## src/rtl/keypad_if.sv

```systemverilog
// Keypad-side signal bundle: column sense in, row drive and key event out.
interface keypad_if;
  logic [3:0] key_col;
  logic [3:0] key_row;
  logic [3:0] key_code;
  logic       key_valid;
  logic       key_held;

  modport master (output key_col, input key_row, key_code, key_valid, key_held);
  modport slave  (input key_col, output key_row, key_code, key_valid, key_held);
endinterface

```

## src/rtl/keypad_scanner.sv

```systemverilog
// 4x4 matrix keypad scanner: one-hot active-low row drive, synchronised and
// debounced column sense, one-cycle key event per accepted press.
module keypad_scanner #(
  parameter int CLK_HZ         = 50_000_000,
  parameter int SCAN_HZ        = 1_000,
  parameter int DEBOUNCE_TICKS = 4
) (
  input logic    FPGA_clock,
  input logic    reset,
  keypad_if.slave kp
);
  localparam int DIV = CLK_HZ / SCAN_HZ;
  localparam int TW  = (DIV > 1) ? $clog2(DIV) : 1;
  localparam int CW  = $clog2(DEBOUNCE_TICKS + 1);
  localparam logic [TW-1:0] DIV_LAST = TW'(DIV - 1);
  localparam logic [CW-1:0] DT       = CW'(DEBOUNCE_TICKS);

  localparam logic [1:0] SCAN     = 2'd0;
  localparam logic [1:0] DEBOUNCE = 2'd1;
  localparam logic [1:0] HELD     = 2'd2;

  logic [1:0]    state;
  logic [3:0]    col_m, col_s;
  logic [TW-1:0] tcnt;
  logic          tick;
  logic [1:0]    row, col, pick;
  logic [CW-1:0] cnt, rel;
  logic [3:0]    act;
  logic          col_hit;
  logic [3:0]    code_q;
  logic          valid_q, held_q;

  assign tick    = (tcnt == DIV_LAST);
  assign act     = ~col_s;
  assign col_hit = act[col];

  // Lowest-index active column wins.
  always_comb begin
    pick = 2'd0;
    if      (act[0]) pick = 2'd0;
    else if (act[1]) pick = 2'd1;
    else if (act[2]) pick = 2'd2;
    else if (act[3]) pick = 2'd3;
  end

  always_ff @(posedge FPGA_clock) begin
    if (reset) begin
      state   <= SCAN;
      col_m   <= 4'hF;
      col_s   <= 4'hF;
      tcnt    <= '0;
      row     <= 2'd0;
      col     <= 2'd0;
      cnt     <= '0;
      rel     <= '0;
      code_q  <= 4'h0;
      valid_q <= 1'b0;
      held_q  <= 1'b0;
    end else begin
      valid_q <= 1'b0;
      col_m   <= kp.key_col;
      col_s   <= col_m;
      tcnt    <= tick ? '0 : tcnt + TW'(1);
      if (tick) begin
        case (state)
          SCAN: begin
            if (act == 4'h0) begin
              row <= row + 2'd1;
            end else begin
              col <= pick;
              if (DEBOUNCE_TICKS == 1) begin
                code_q  <= {row, pick};
                valid_q <= 1'b1;
                held_q  <= 1'b1;
                cnt     <= '0;
                state   <= HELD;
              end else begin
                cnt   <= CW'(1);
                state <= DEBOUNCE;
              end
            end
          end
          DEBOUNCE: begin
            if (col_hit) begin
              if (cnt + CW'(1) == DT) begin
                code_q  <= {row, col};
                valid_q <= 1'b1;
                held_q  <= 1'b1;
                cnt     <= '0;
                state   <= HELD;
              end else begin
                cnt <= cnt + CW'(1);
              end
            end else begin
              cnt   <= '0;
              row   <= row + 2'd1;
              state <= SCAN;
            end
          end
          HELD: begin
            // Row stays put on the releasing tick; scanning resumes next tick.
            if (col_hit) begin
              rel <= '0;
            end else if (rel + CW'(1) == DT) begin
              rel    <= '0;
              held_q <= 1'b0;
              state  <= SCAN;
            end else begin
              rel <= rel + CW'(1);
            end
          end
          default: state <= SCAN;
        endcase
      end
    end
  end

  assign kp.key_row   = ~(4'b0001 << row);
  assign kp.key_code  = code_q;
  assign kp.key_valid = valid_q;
  assign kp.key_held  = held_q;
endmodule

```

## src/flat_wrapper.sv

```systemverilog
// flat-port wrapper written by rule: the top's interface ports become plain ports
module keypad_scanner_flat 
#(
  parameter int CLK_HZ         = 50_000_000,
  parameter int SCAN_HZ        = 1_000,
  parameter int DEBOUNCE_TICKS = 4
)
  (FPGA_clock, reset, kp_key_col, kp_key_row, kp_key_code, kp_key_valid, kp_key_held);
  keypad_if kp_i ();
  input logic FPGA_clock;
  input logic reset;
  input wire logic [$bits(kp_i.key_col)-1:0] kp_key_col;
  output wire logic [$bits(kp_i.key_row)-1:0] kp_key_row;
  output wire logic [$bits(kp_i.key_code)-1:0] kp_key_code;
  output wire logic [$bits(kp_i.key_valid)-1:0] kp_key_valid;
  output wire logic [$bits(kp_i.key_held)-1:0] kp_key_held;
  assign kp_i.key_col = kp_key_col;
  assign kp_key_row = kp_i.key_row;
  assign kp_key_code = kp_i.key_code;
  assign kp_key_valid = kp_i.key_valid;
  assign kp_key_held = kp_i.key_held;
  keypad_scanner #(.CLK_HZ(CLK_HZ), .SCAN_HZ(SCAN_HZ), .DEBOUNCE_TICKS(DEBOUNCE_TICKS)) u_core (.FPGA_clock(FPGA_clock), .reset(reset), .kp(kp_i));
endmodule
```

## config.mk

```make
export PLATFORM = ihp-sg13g2
export DESIGN_NAME = keypad_scanner_flat
export DESIGN_NICKNAME = d
export VERILOG_FILES = /design/src/rtl/keypad_if.sv /design/src/rtl/keypad_scanner.sv /design/src/flat_wrapper.sv
export SDC_FILE = /design/constraint.sdc
export NUM_CORES = 1
export LEC_CHECK = 0
export BUFFER_PORTS_ARGS = -buffer_cell sg13g2_buf_2
export CAP_MARGIN = 20
export CORE_ASPECT_RATIO = 0.5
export CORE_MARGIN = 22
export CORE_UTILIZATION = 36
export CTS_BUF_LIST = sg13g2_buf_8
export CTS_CLUSTER_SIZE = 4
export DETAILED_ROUTE_END_ITERATION = 10
export PLACE_DENSITY_LB_ADDON = 0.12
export SETUP_SLACK_MARGIN = 0.5
export SYNTH_ARGS = -nofsm -noshare
export SYNTH_HDL_FRONTEND = slang
export SYNTH_SLANG_ARGS = --single-unit
```

## constraint.sdc

```tcl
create_clock -name FPGA_clock -period 1.48 [get_ports FPGA_clock]
set_input_delay 0.074 -clock FPGA_clock [delete_from_list [all_inputs] [get_ports FPGA_clock]]
set_output_delay 0.074 -clock FPGA_clock [all_outputs]
set_load 0.01 [all_outputs]
```

==> flow_metrics.py, run 1 <==
metrics = {
    "die": {
        "initial_utilization_pct": 37.6,
        "die_h_um": 115,
        "core-area_um2": 9600,
        "rows": 18,
        "tapcell.inserted": 0,
        "dieArea_um2": 21300,
        "io_pins": 16,
        "die_width_um": 186,
    },
    "route": {
        "routed_wl_um": 5500,
        "ant_nets": 0,
        "dr_wl_metal3_um": 2500,
        "avgRoutedWirePerCell_um": 18.5,
        "route.metal4.wl_um": 75,
        "first_iter_violations": 61,
        "wl_metal2_um": 2920,
        "vias": 1560,
        "drc": 0,
        "dr.pass1.iters": 4,
        "routed_via_density": 5.23,
        "top_layer_used": "Metal4",
    },
    "synthesis": {
        "avgSynthCellArea_um2": 17.9,
        "synth.area.mux_share_pct": 2.06,
        "synthXorXnorAreaFrac_pct": 6.44,
        "ys_types": 29,
        "synth_top_area_share_pct": 57.0,
        "synthCells": 202,
        "synthTopCellsByArea": "dfrbpq_1 57%, nor2_1 5.0%, nand2_1 4.4%, xor2_1 4.0%, or2_1 3.5%",
        "synth_compound_area_share_pct": 6.23,
        "yosys_warnings": 1,
        "synth.largest_area_cell": "dfrbpq_1",
        "synth_comb_area_leader": "simple AND/OR/NAND/NOR gates",
        "synth_simple_gate_area_share_pct": 25.3,
        "ys_seq_area_share_pct": 57.0,
        "syn_area_um2": 3610,
        "synth-seq-cells": 42,
    },
    "worst_setup_path": {
        "critical_path_class": "reg2reg",
        "critPathRequiredTime_ns": 1.53,
        "path_cells": "or2_1 -> nor4_2 -> buf_2 -> nand4_1 -> buf_2 -> nand3b_1 -> a21oi_1",
        "crit_buf_inv": 2,
        "cp_common_cell": "buf_2",
        "cp-start-kind": "flop",
        "crit_family": "simple AND/OR/NAND/NOR gates",
        "end_kind": "flop",
        "cp_max_fo": 8,
        "cp_slowest_stage_delay_ns": 0.21,
        "critPathArrivalTime_ns": 1.27,
        "cp_slowest_cell": "dfrbpq_1",
    },
    "sta": {
        "rsz0062_at_grt": "true",
        "max_freq_mhz": 816,
        "post-route-period-util_pct": 82.8,
        "drv_fanout": 0,
        "hold_viol": 0,
        "setup_viol_count_final": 0,
        "hold_slack_ns": 0.0620,
        "setup_tns_ns": 0,
        "worstMarginPinSlew_ns": 0.248,
        "maxSlewViolCount": 0,
        "skew_ns": 0.00440,
        "finalCriticalPeriod_ns": 1.23,
        "relSlewSlack_pct": 90.1,
    },
    "global_routing": {
        "first_global_vias": 1564,
        "antenna_found_initial": 0,
        "grt_max_degree": 9,
        "gr-total-overflow": 0,
        "grt_pass1_wl_um": 8910,
        "track_usage_pct": 3.86,
    },
    "outcome": {
        "outcome": "finished, final reports clean",
    },
    "cells_and_area": {
        "seq_area_um2": 2070,
        "nFillCells": 566,
        "nets": 300,
        "final_cell_mix": "42 x tiehi, 37 x dfrbpq_1, 23 x buf_2, 19 x buf_1, 18 x nand2_1",
        "multi_input_area_um2": 1560,
        "final_common_cell": "tiehi",
        "drive_gt1_share_pct": 23.5,
        "num_antenna_cells": 0,
        "syn2layout_area_growth_pct": 28.9,
    },
    "clock_tree": {
        "cts_tree": "built",
        "clockBufferDepth": 2,
        "cts_made_buffers": 9,
        "root_buffer": "buf_8",
        "htreeDepth": 3,
        "path_clk_slew_ns": 0.03,
        "numClockSinks": 42,
        "clock_latency_ns": 0.18,
    },
    "power_and_ir_drop": {
        "power_density_nw_per_um2": 509,
        "p_leak_nw": 329,
        "peakVddDrop_mv": 3.38,
    },
    "placed_design": {
        "port_buffers": 15,
        "gp_congestion": 0.465,
        "hpwl_um": 3940,
    },
    "worst_hold_path": {
        "hp-class": "in2reg",
    },
    "run": {
        "drv_cap": 0,
    },
}
## final timing paths
kind	from	end	slack (ns)	depth (start not counted)
min reg2reg	u_core.col_m[1]	u_core.col_s[1]	0.28	1
max	u_core.tcnt[5]	u_core.row[1]	0.25	7
max reg2reg	u_core.tcnt[5]	u_core.row[1]	0.25	7
min	kp_key_col[0]	u_core.col_m[0]	0.06	2
## synthesized netlist by cell type (all sizes together)
cell,instances
a21oi,13
a221oi,3
nor3,3
nand2b,3
and2,4
nor2b,2
nand2,23
nand3b,1
and4,2
mux2,2
xnor2,6
nand4,11
dfrbpq,42
nand3,9
buf,5
mux4,1
or2,14
nor2,25
tiehi,1
nor4,3
inv,10
or4,1
and3,1
xor2,10
o21ai,7
## registers in the layout, summed over array words and instances (netlist names)
signal and cells:
u_core.cnt 3, u_core.col 2, u_core.col_m 4, u_core.col_s 4, u_core.kp.key_code 4, u_core.kp.key_held 1, u_core.kp.key_valid 1, u_core.rel 3
u_core.row 2, u_core.state 2, u_core.tcnt 16
## cell type report
class                           count  area share (%)
Sequential cell                    42            44.4
Multi-Input combinational cell    144            33.6
Timing Repair Buffer               45            8.97
Tie cell                           42            6.55
Clock buffer                        9            4.56
Inverter                           10            1.17
Clock inverter                      6           0.702
## worst register-to-register path, stage delays in order (launching register included)
cell and delay (ns):
dfrbpq_1 0.21, or2_1 0.13, nor4_2 0.17, buf_2 0.17
nand4_1 0.12, buf_2 0.11, nand3b_1 0.11, a21oi_1 0.07
## cell families (layout without fill, tap and decap cells)
logic type / after synthesis / count (layout)
and+or+nand+nor: 102 / 102
muxes: 3 / 3
AOI/OAI and AO/OA: 23 / 23
DFF: 42 / 42
xor gates and xnor gates: 16 / 16
other: 1 / 42
buffers and inverters: 15 / 70
## metrics by stage
step	cells	area, um2	power [mW]	setup WS (ns)	utilization (%)
finish	298	4650	2.37	0.255	48.4
floorplan	243	3960	1.60	0.167	-
CTS	292	4520	2.39	0.217	47.1
global route	298	4650	2.46	0.128	48.4
detailed placement	265	4140	1.61	0.134	43.2
global placement	265	4140	1.61	0.167	43.2
## report_power, final
part / internal, mW / switching (mW)
sequential: 1.54 / 0.00577
clock: 0.458 / 0.301
combinational: 0.0273 / 0.0390
total: 2.02 / 0.346
## timing repair
action | CTS | global route
setup buffers | 12 | 6
pin swaps | 11 | 19
setup endpoints to repair | 32 | 33
hold buffers | 0 | 0
gates resized for setup | 14 | 17
hold endpoints to repair | 0 | 0
## layer usage
layer / vias to the layer above / GRT usage [%]
Metal1: 868 / -
Metal2: 673 / 9.31
Metal3: 19 / 6.47
Metal4: 0 / 0.0446
Metal5: - / 0
No activity file was read; power rests on OpenSTA's default activity.
==> run 2: changes to the inputs <==
==> constraint.sdc (replaced) <==
create_clock -name FPGA_clock -period 1 [get_ports FPGA_clock]
set_input_delay 0.05 -clock FPGA_clock [delete_from_list [all_inputs] [get_ports FPGA_clock]]
set_output_delay 0.05 -clock FPGA_clock [all_outputs]
set_load 0.01 [all_outputs]
==> flow_metrics.py, run 2 (synthesis results as in run 1) <==
metrics = {
    "run": {
        "drv_cap": 0,
    },
    "cells_and_area": {
        "final_cell_mix": "55 x buf_1, 42 x tiehi, 35 x dfrbpq_1, 20 x buf_2, 18 x buf_8",
        "drive_gt1_share_pct": 25.0,
        "final_common_cell": "buf_1",
        "nets": 342,
        "syn2layout_area_growth_pct": 41.5,
        "largest_register_ffs": 16,
        "top_register": "u_core.tcnt",
        "num_antenna_cells": 0,
        "multi_input_area_um2": 1580,
        "nFillCells": 555,
        "seq_area_um2": 2070,
    },
    "route": {
        "route.metal4.wl_um": 24,
        "routed_via_density": 4.80,
        "top_layer_used": "Metal4",
        "first_iter_violations": 61,
        "dr_wl_metal3_um": 2590,
        "drc": 0,
        "wl_metal2_um": 3250,
        "ant_nets": 0,
        "avgRoutedWirePerCell_um": 17.3,
        "routed_wl_um": 5870,
        "vias": 1633,
        "dr.pass1.iters": 4,
    },
    "sta": {
        "setup_viol_count_final": 32,
        "hold_viol": 0,
        "setup_tns_ns": -3.66,
        "rsz0062_at_grt": "true",
        "max_freq_mhz": 846,
        "finalCriticalPeriod_ns": 1.18,
        "layout_setup_ws_ns": -0.182,
        "relSlewSlack_pct": 92.6,
        "maxSlewViolCount": 0,
        "drv_fanout": 0,
        "post-route-period-util_pct": 118,
        "skew_ns": 0.00369,
        "worstMarginPinSlew_ns": 0.186,
    },
    "power_and_ir_drop": {
        "power_density_nw_per_um2": 684,
        "peakVddDrop_mv": 9.99,
        "pwr-share-seq_pct": 65.3,
        "p_switching_uw": 498,
        "sw_frac_of_total_pct": 14.3,
        "p_clk_share_pct": 31.7,
        "comb_power_share_pct": 3.0,
        "p_leak_nw": 304,
        "intPower_mw": 3.00,
    },
    "outcome": {
        "violations": "setup timing",
        "outcome": "complete, but fails checks",
    },
    "global_routing": {
        "grt_max_degree": 9,
        "track_usage_pct": 3.98,
        "antenna_found_initial": 0,
        "first_global_vias": 1706,
        "gr-total-overflow": 0,
        "grt_pass1_wl_um": 9450,
    },
    "placed_design": {
        "gp_congestion": 0.465,
        "dp_slack_ns": -0.218,
        "port_buffers": 15,
        "hpwl_um": 4500,
    },
    "worst_setup_path": {
        "path_cells": "nand4_1 -> nor4_2 -> buf_2 -> nand2_2 -> or4_1 -> a221oi_1",
        "cp_slowest_stage_delay_ns": 0.19,
        "critPathArrivalTime_ns": 1.21,
        "crit_buf_inv": 1,
        "end_kind": "flop",
        "cp-start-kind": "flop",
        "cp_max_fo": 8,
        "r2r_slack_ns": -0.18,
        "critical_path_class": "reg2reg",
        "crit_family": "simple AND/OR/NAND/NOR gates",
        "cp_slowest_cell": "or4_1",
        "critPathRequiredTime_ns": 1.03,
    },
    "clock_tree": {
        "hold_buffers": 0,
        "path_clk_slew_ns": 0.03,
        "numClockSinks": 42,
        "clock_latency_ns": 0.17,
        "htreeDepth": 3,
        "root_buffer": "buf_8",
        "cts_made_buffers": 9,
        "cts_tree": "built",
        "clockBufferDepth": 2,
    },
    "worst_hold_path": {
        "hp-class": "in2reg",
    },
    "die": {
        "initial_utilization_pct": 37.6,
        "dieArea_um2": 21300,
        "tapcell.inserted": 0,
        "rows": 18,
        "die_h_um": 115,
        "io_pins": 16,
        "die_width_um": 186,
        "core-area_um2": 9600,
    },
}
==> run 2: through the flow <==
| stage | instance area (um2) | hold WS (ns) | instances | util (%) | total power, mW |
|---|---|---|---|---|---|
| finish | 5110 | 0.0439 | 340 | 53.2 | 3.49 |
| global route | 5110 | 0.0269 | 340 | 53.2 | 3.61 |
| CTS | 4960 | 0.0320 | 336 | 51.7 | 3.54 |
| detailed placement | 4510 | 0.217 | 308 | 47.0 | 2.40 |
| global placement | 4510 | 0.215 | 308 | 47.0 | 2.40 |
| floorplan | 3970 | 0.155 | 243 | - | 2.36 |
==> run 2: layout make-up <==
| type | count | share of cell area (%) |
|---|---|---|
| repair buffers | 87 | 16.4 |
| tie cells | 42 | 5.97 |
| flip-flops and latches | 42 | 40.5 |
| inverters | 10 | 1.28 |
| multi-input cells | 144 | 31.0 |
| clock buffers | 9 | 4.16 |
| clock inverters | 6 | 0.640 |
==> run 2: metal layers <==
metal,vias to the layer above,global-route usage (%)
Metal1,956,-
Metal4,0,0
Metal2,671,9.74
Metal3,6,6.61
Metal5,-,0
==> run 2: what timing repair did <==
action	in CTS	in global routing
pin swaps	8	19
setup buffers	13	4
gates resized for setup	26	15
hold endpoints to repair	0	0
endpoints found under the setup margin	43	44
==> run 2: path summary, 6_finish.rpt <==
kind,from,end,depth (start not counted)
worst min register to register,u_core.rel[2],u_core.rel[2],2
worst min-delay path,kp_key_col[0],u_core.col_m[0],2
worst max-delay path,u_core.tcnt[3],u_core.state[1],6
worst max register to register,u_core.tcnt[3],u_core.state[1],6
==> run 2: power by group through the flow <==
stage | Sequential (mW) | Combinational [mW] | Clock (mW)
6_report | 2.28 | 0.106 | 1.11
5_1_grt | 2.28 | 0.118 | 1.21
4_1_cts | 2.28 | 0.103 | 1.15
3_5_place_dp | 2.30 | 0.0999 | 0
3_3_place_gp | 2.30 | 0.0996 | 0
2_1_floorplan | 2.30 | 0.0617 | 0
==> run 3: changes to the inputs <==
--- a/config.mk
+++ b/config.mk
@@ -15,6 +15,7 @@
 export DETAILED_ROUTE_END_ITERATION = 10
 export PLACE_DENSITY_LB_ADDON = 0.12
 export SETUP_SLACK_MARGIN = 0.5
+export SKIP_CTS_REPAIR_TIMING = 1
 export SYNTH_ARGS = -nofsm -noshare
 export SYNTH_HDL_FRONTEND = slang
 export SYNTH_SLANG_ARGS = --single-unit
==> flow_metrics.py, run 3 (synthesis results as in run 1) <==
metrics = {
    "outcome": {
        "outcome": "complete, but fails checks",
        "violations": "setup timing",
    },
    "worst_setup_path": {
        "end_kind": "flop",
        "critPathArrivalTime_ns": 1.23,
        "critPathRequiredTime_ns": 1.03,
        "cp_max_fo": 7,
        "cp_slowest_stage_delay_ns": 0.19,
        "path_cells": "nand4_1 -> nor4_2 -> buf_2 -> nand2_2 -> or4_1 -> a221oi_1",
        "cp_slowest_cell": "or4_1",
        "cp-start-kind": "flop",
        "critical_path_class": "reg2reg",
    },
    "placed_design": {
        "dp_slack_ns": -0.218,
        "port_buffers": 15,
        "hpwl_um": 4500,
        "gp_congestion": 0.465,
    },
    "cells_and_area": {
        "multi_input_area_um2": 1570,
        "num_antenna_cells": 0,
        "final_cell_mix": "51 x buf_1, 42 x tiehi, 35 x dfrbpq_1, 19 x buf_2, 17 x buf_8",
        "utilization_pct": 52.2,
        "drive_gt1_share_pct": 24.0,
        "seq_area_um2": 2070,
        "final_common_cell": "buf_1",
        "syn2layout_area_growth_pct": 39.0,
        "largest_register_ffs": 16,
        "top_register": "u_core.tcnt",
        "nets": 335,
        "nFillCells": 564,
    },
    "clock_tree": {
        "numClockSinks": 42,
        "cts_made_buffers": 9,
        "path_clk_slew_ns": 0.03,
        "htreeDepth": 3,
        "root_buffer": "buf_8",
        "clockBufferDepth": 2,
        "cts_tree": "built",
        "clock_latency_ns": 0.17,
    },
    "route": {
        "vias": 1637,
        "routed_wl_um": 5830,
        "dr.pass1.iters": 4,
        "first_iter_violations": 63,
        "avgRoutedWirePerCell_um": 17.5,
        "ant_nets": 0,
        "drc": 0,
        "routed_via_density": 4.92,
    },
    "power_and_ir_drop": {
        "p_clk_share_pct": 31.7,
        "intPower_mw": 3.00,
        "comb_power_share_pct": 3.0,
        "pwr-share-seq_pct": 65.2,
        "p_switching_uw": 499,
        "peakVddDrop_mv": 9.50,
        "totalPowerFinal_mw": 3.49,
        "sw_frac_of_total_pct": 14.3,
        "p_leak_nw": 308,
        "power_density_nw_per_um2": 697,
    },
    "worst_hold_path": {
        "hp-class": "in2reg",
    },
    "global_routing": {
        "gr-total-overflow": 0,
        "first_global_vias": 1660,
        "grt_pass1_wl_um": 9280,
        "antenna_found_initial": 0,
        "track_usage_pct": 3.91,
        "grt_max_degree": 9,
    },
    "die": {
        "dieArea_um2": 21300,
        "io_pins": 16,
        "die_width_um": 186,
        "initial_utilization_pct": 37.6,
        "rows": 18,
        "tapcell.inserted": 0,
        "die_h_um": 115,
        "core-area_um2": 9600,
    },
    "sta": {
        "relSlewSlack_pct": 92.6,
        "rsz0062_at_grt": "true",
        "max_freq_mhz": 829,
        "finalCriticalPeriod_ns": 1.21,
        "hold_viol": 0,
        "skew_ns": 0.00359,
        "setup_viol_count_final": 32,
        "maxSlewViolCount": 0,
        "drv_fanout": 0,
        "layout_setup_ws_ns": -0.207,
        "post-route-period-util_pct": 121,
        "worstMarginPinSlew_ns": 0.185,
    },
    "run": {
        "drv_cap": 0,
    },
}
[run 3: power by group through the flow]
stage	combinational (mW)	sequential, mW	clock (mW)
floorplan	0.0617	2.30	0
global placement	0.0996	2.30	0
detailed placement	0.0999	2.30	0
CTS	0.100	2.28	1.15
global route	0.117	2.28	1.21
finish	0.106	2.28	1.11
[run 3: metrics by stage]
step	instance area, um2	cells	TNS (ns)	hold WS (ns)
CTS	4750	323	-4.40	0.0320
detailed placement	4510	308	-4.01	0.217
global placement	4510	308	-3.72	0.215
finish	5020	333	-4.42	0.0439
global route	5020	333	-6.72	0.0269
floorplan	3970	243	-6.30	0.155
[run 3: final timing paths]
| path | start | endpoint | slack, ns | depth (start not counted) |
|---|---|---|---|---|
| worst max-delay path | u_core.tcnt[1] | u_core.state[1] | -0.21 | 6 |
| worst min-delay path | kp_key_col[0] | u_core.col_m[0] | 0.04 | 2 |
| worst max register to register | u_core.tcnt[1] | u_core.state[1] | -0.21 | 6 |
| worst min register to register | u_core.rel[2] | u_core.rel[2] | 0.28 | 2 |
[run 3: area by class of cell]
class | instances | area share, %
Clock inverter | 6 | 0.651
Tie cell | 42 | 6.08
Timing Repair Buffer | 80 | 15.2
Multi-Input combinational cell | 144 | 31.4
Inverter | 10 | 1.23
Sequential cell | 42 | 41.3
Clock buffer | 9 | 4.23
[run 3: worst max-delay path, delay by kind of cell, from the launching register on]
kind,cells,cell delay (ns)
AO/OA/AOI/OAI,1,0.14
AND/OR/NAND/NOR,4,0.59
buffers and inverters,1,0.15
flip-flops,1,0.18
[run 3: metal layers]
metal   wire length, um  GRT usage [%]  vias up
Metal1                -              -      941
Metal2             3190           9.43      681
Metal3             2600           6.59       15
Metal4               43              0        0
Metal5                0              0        -
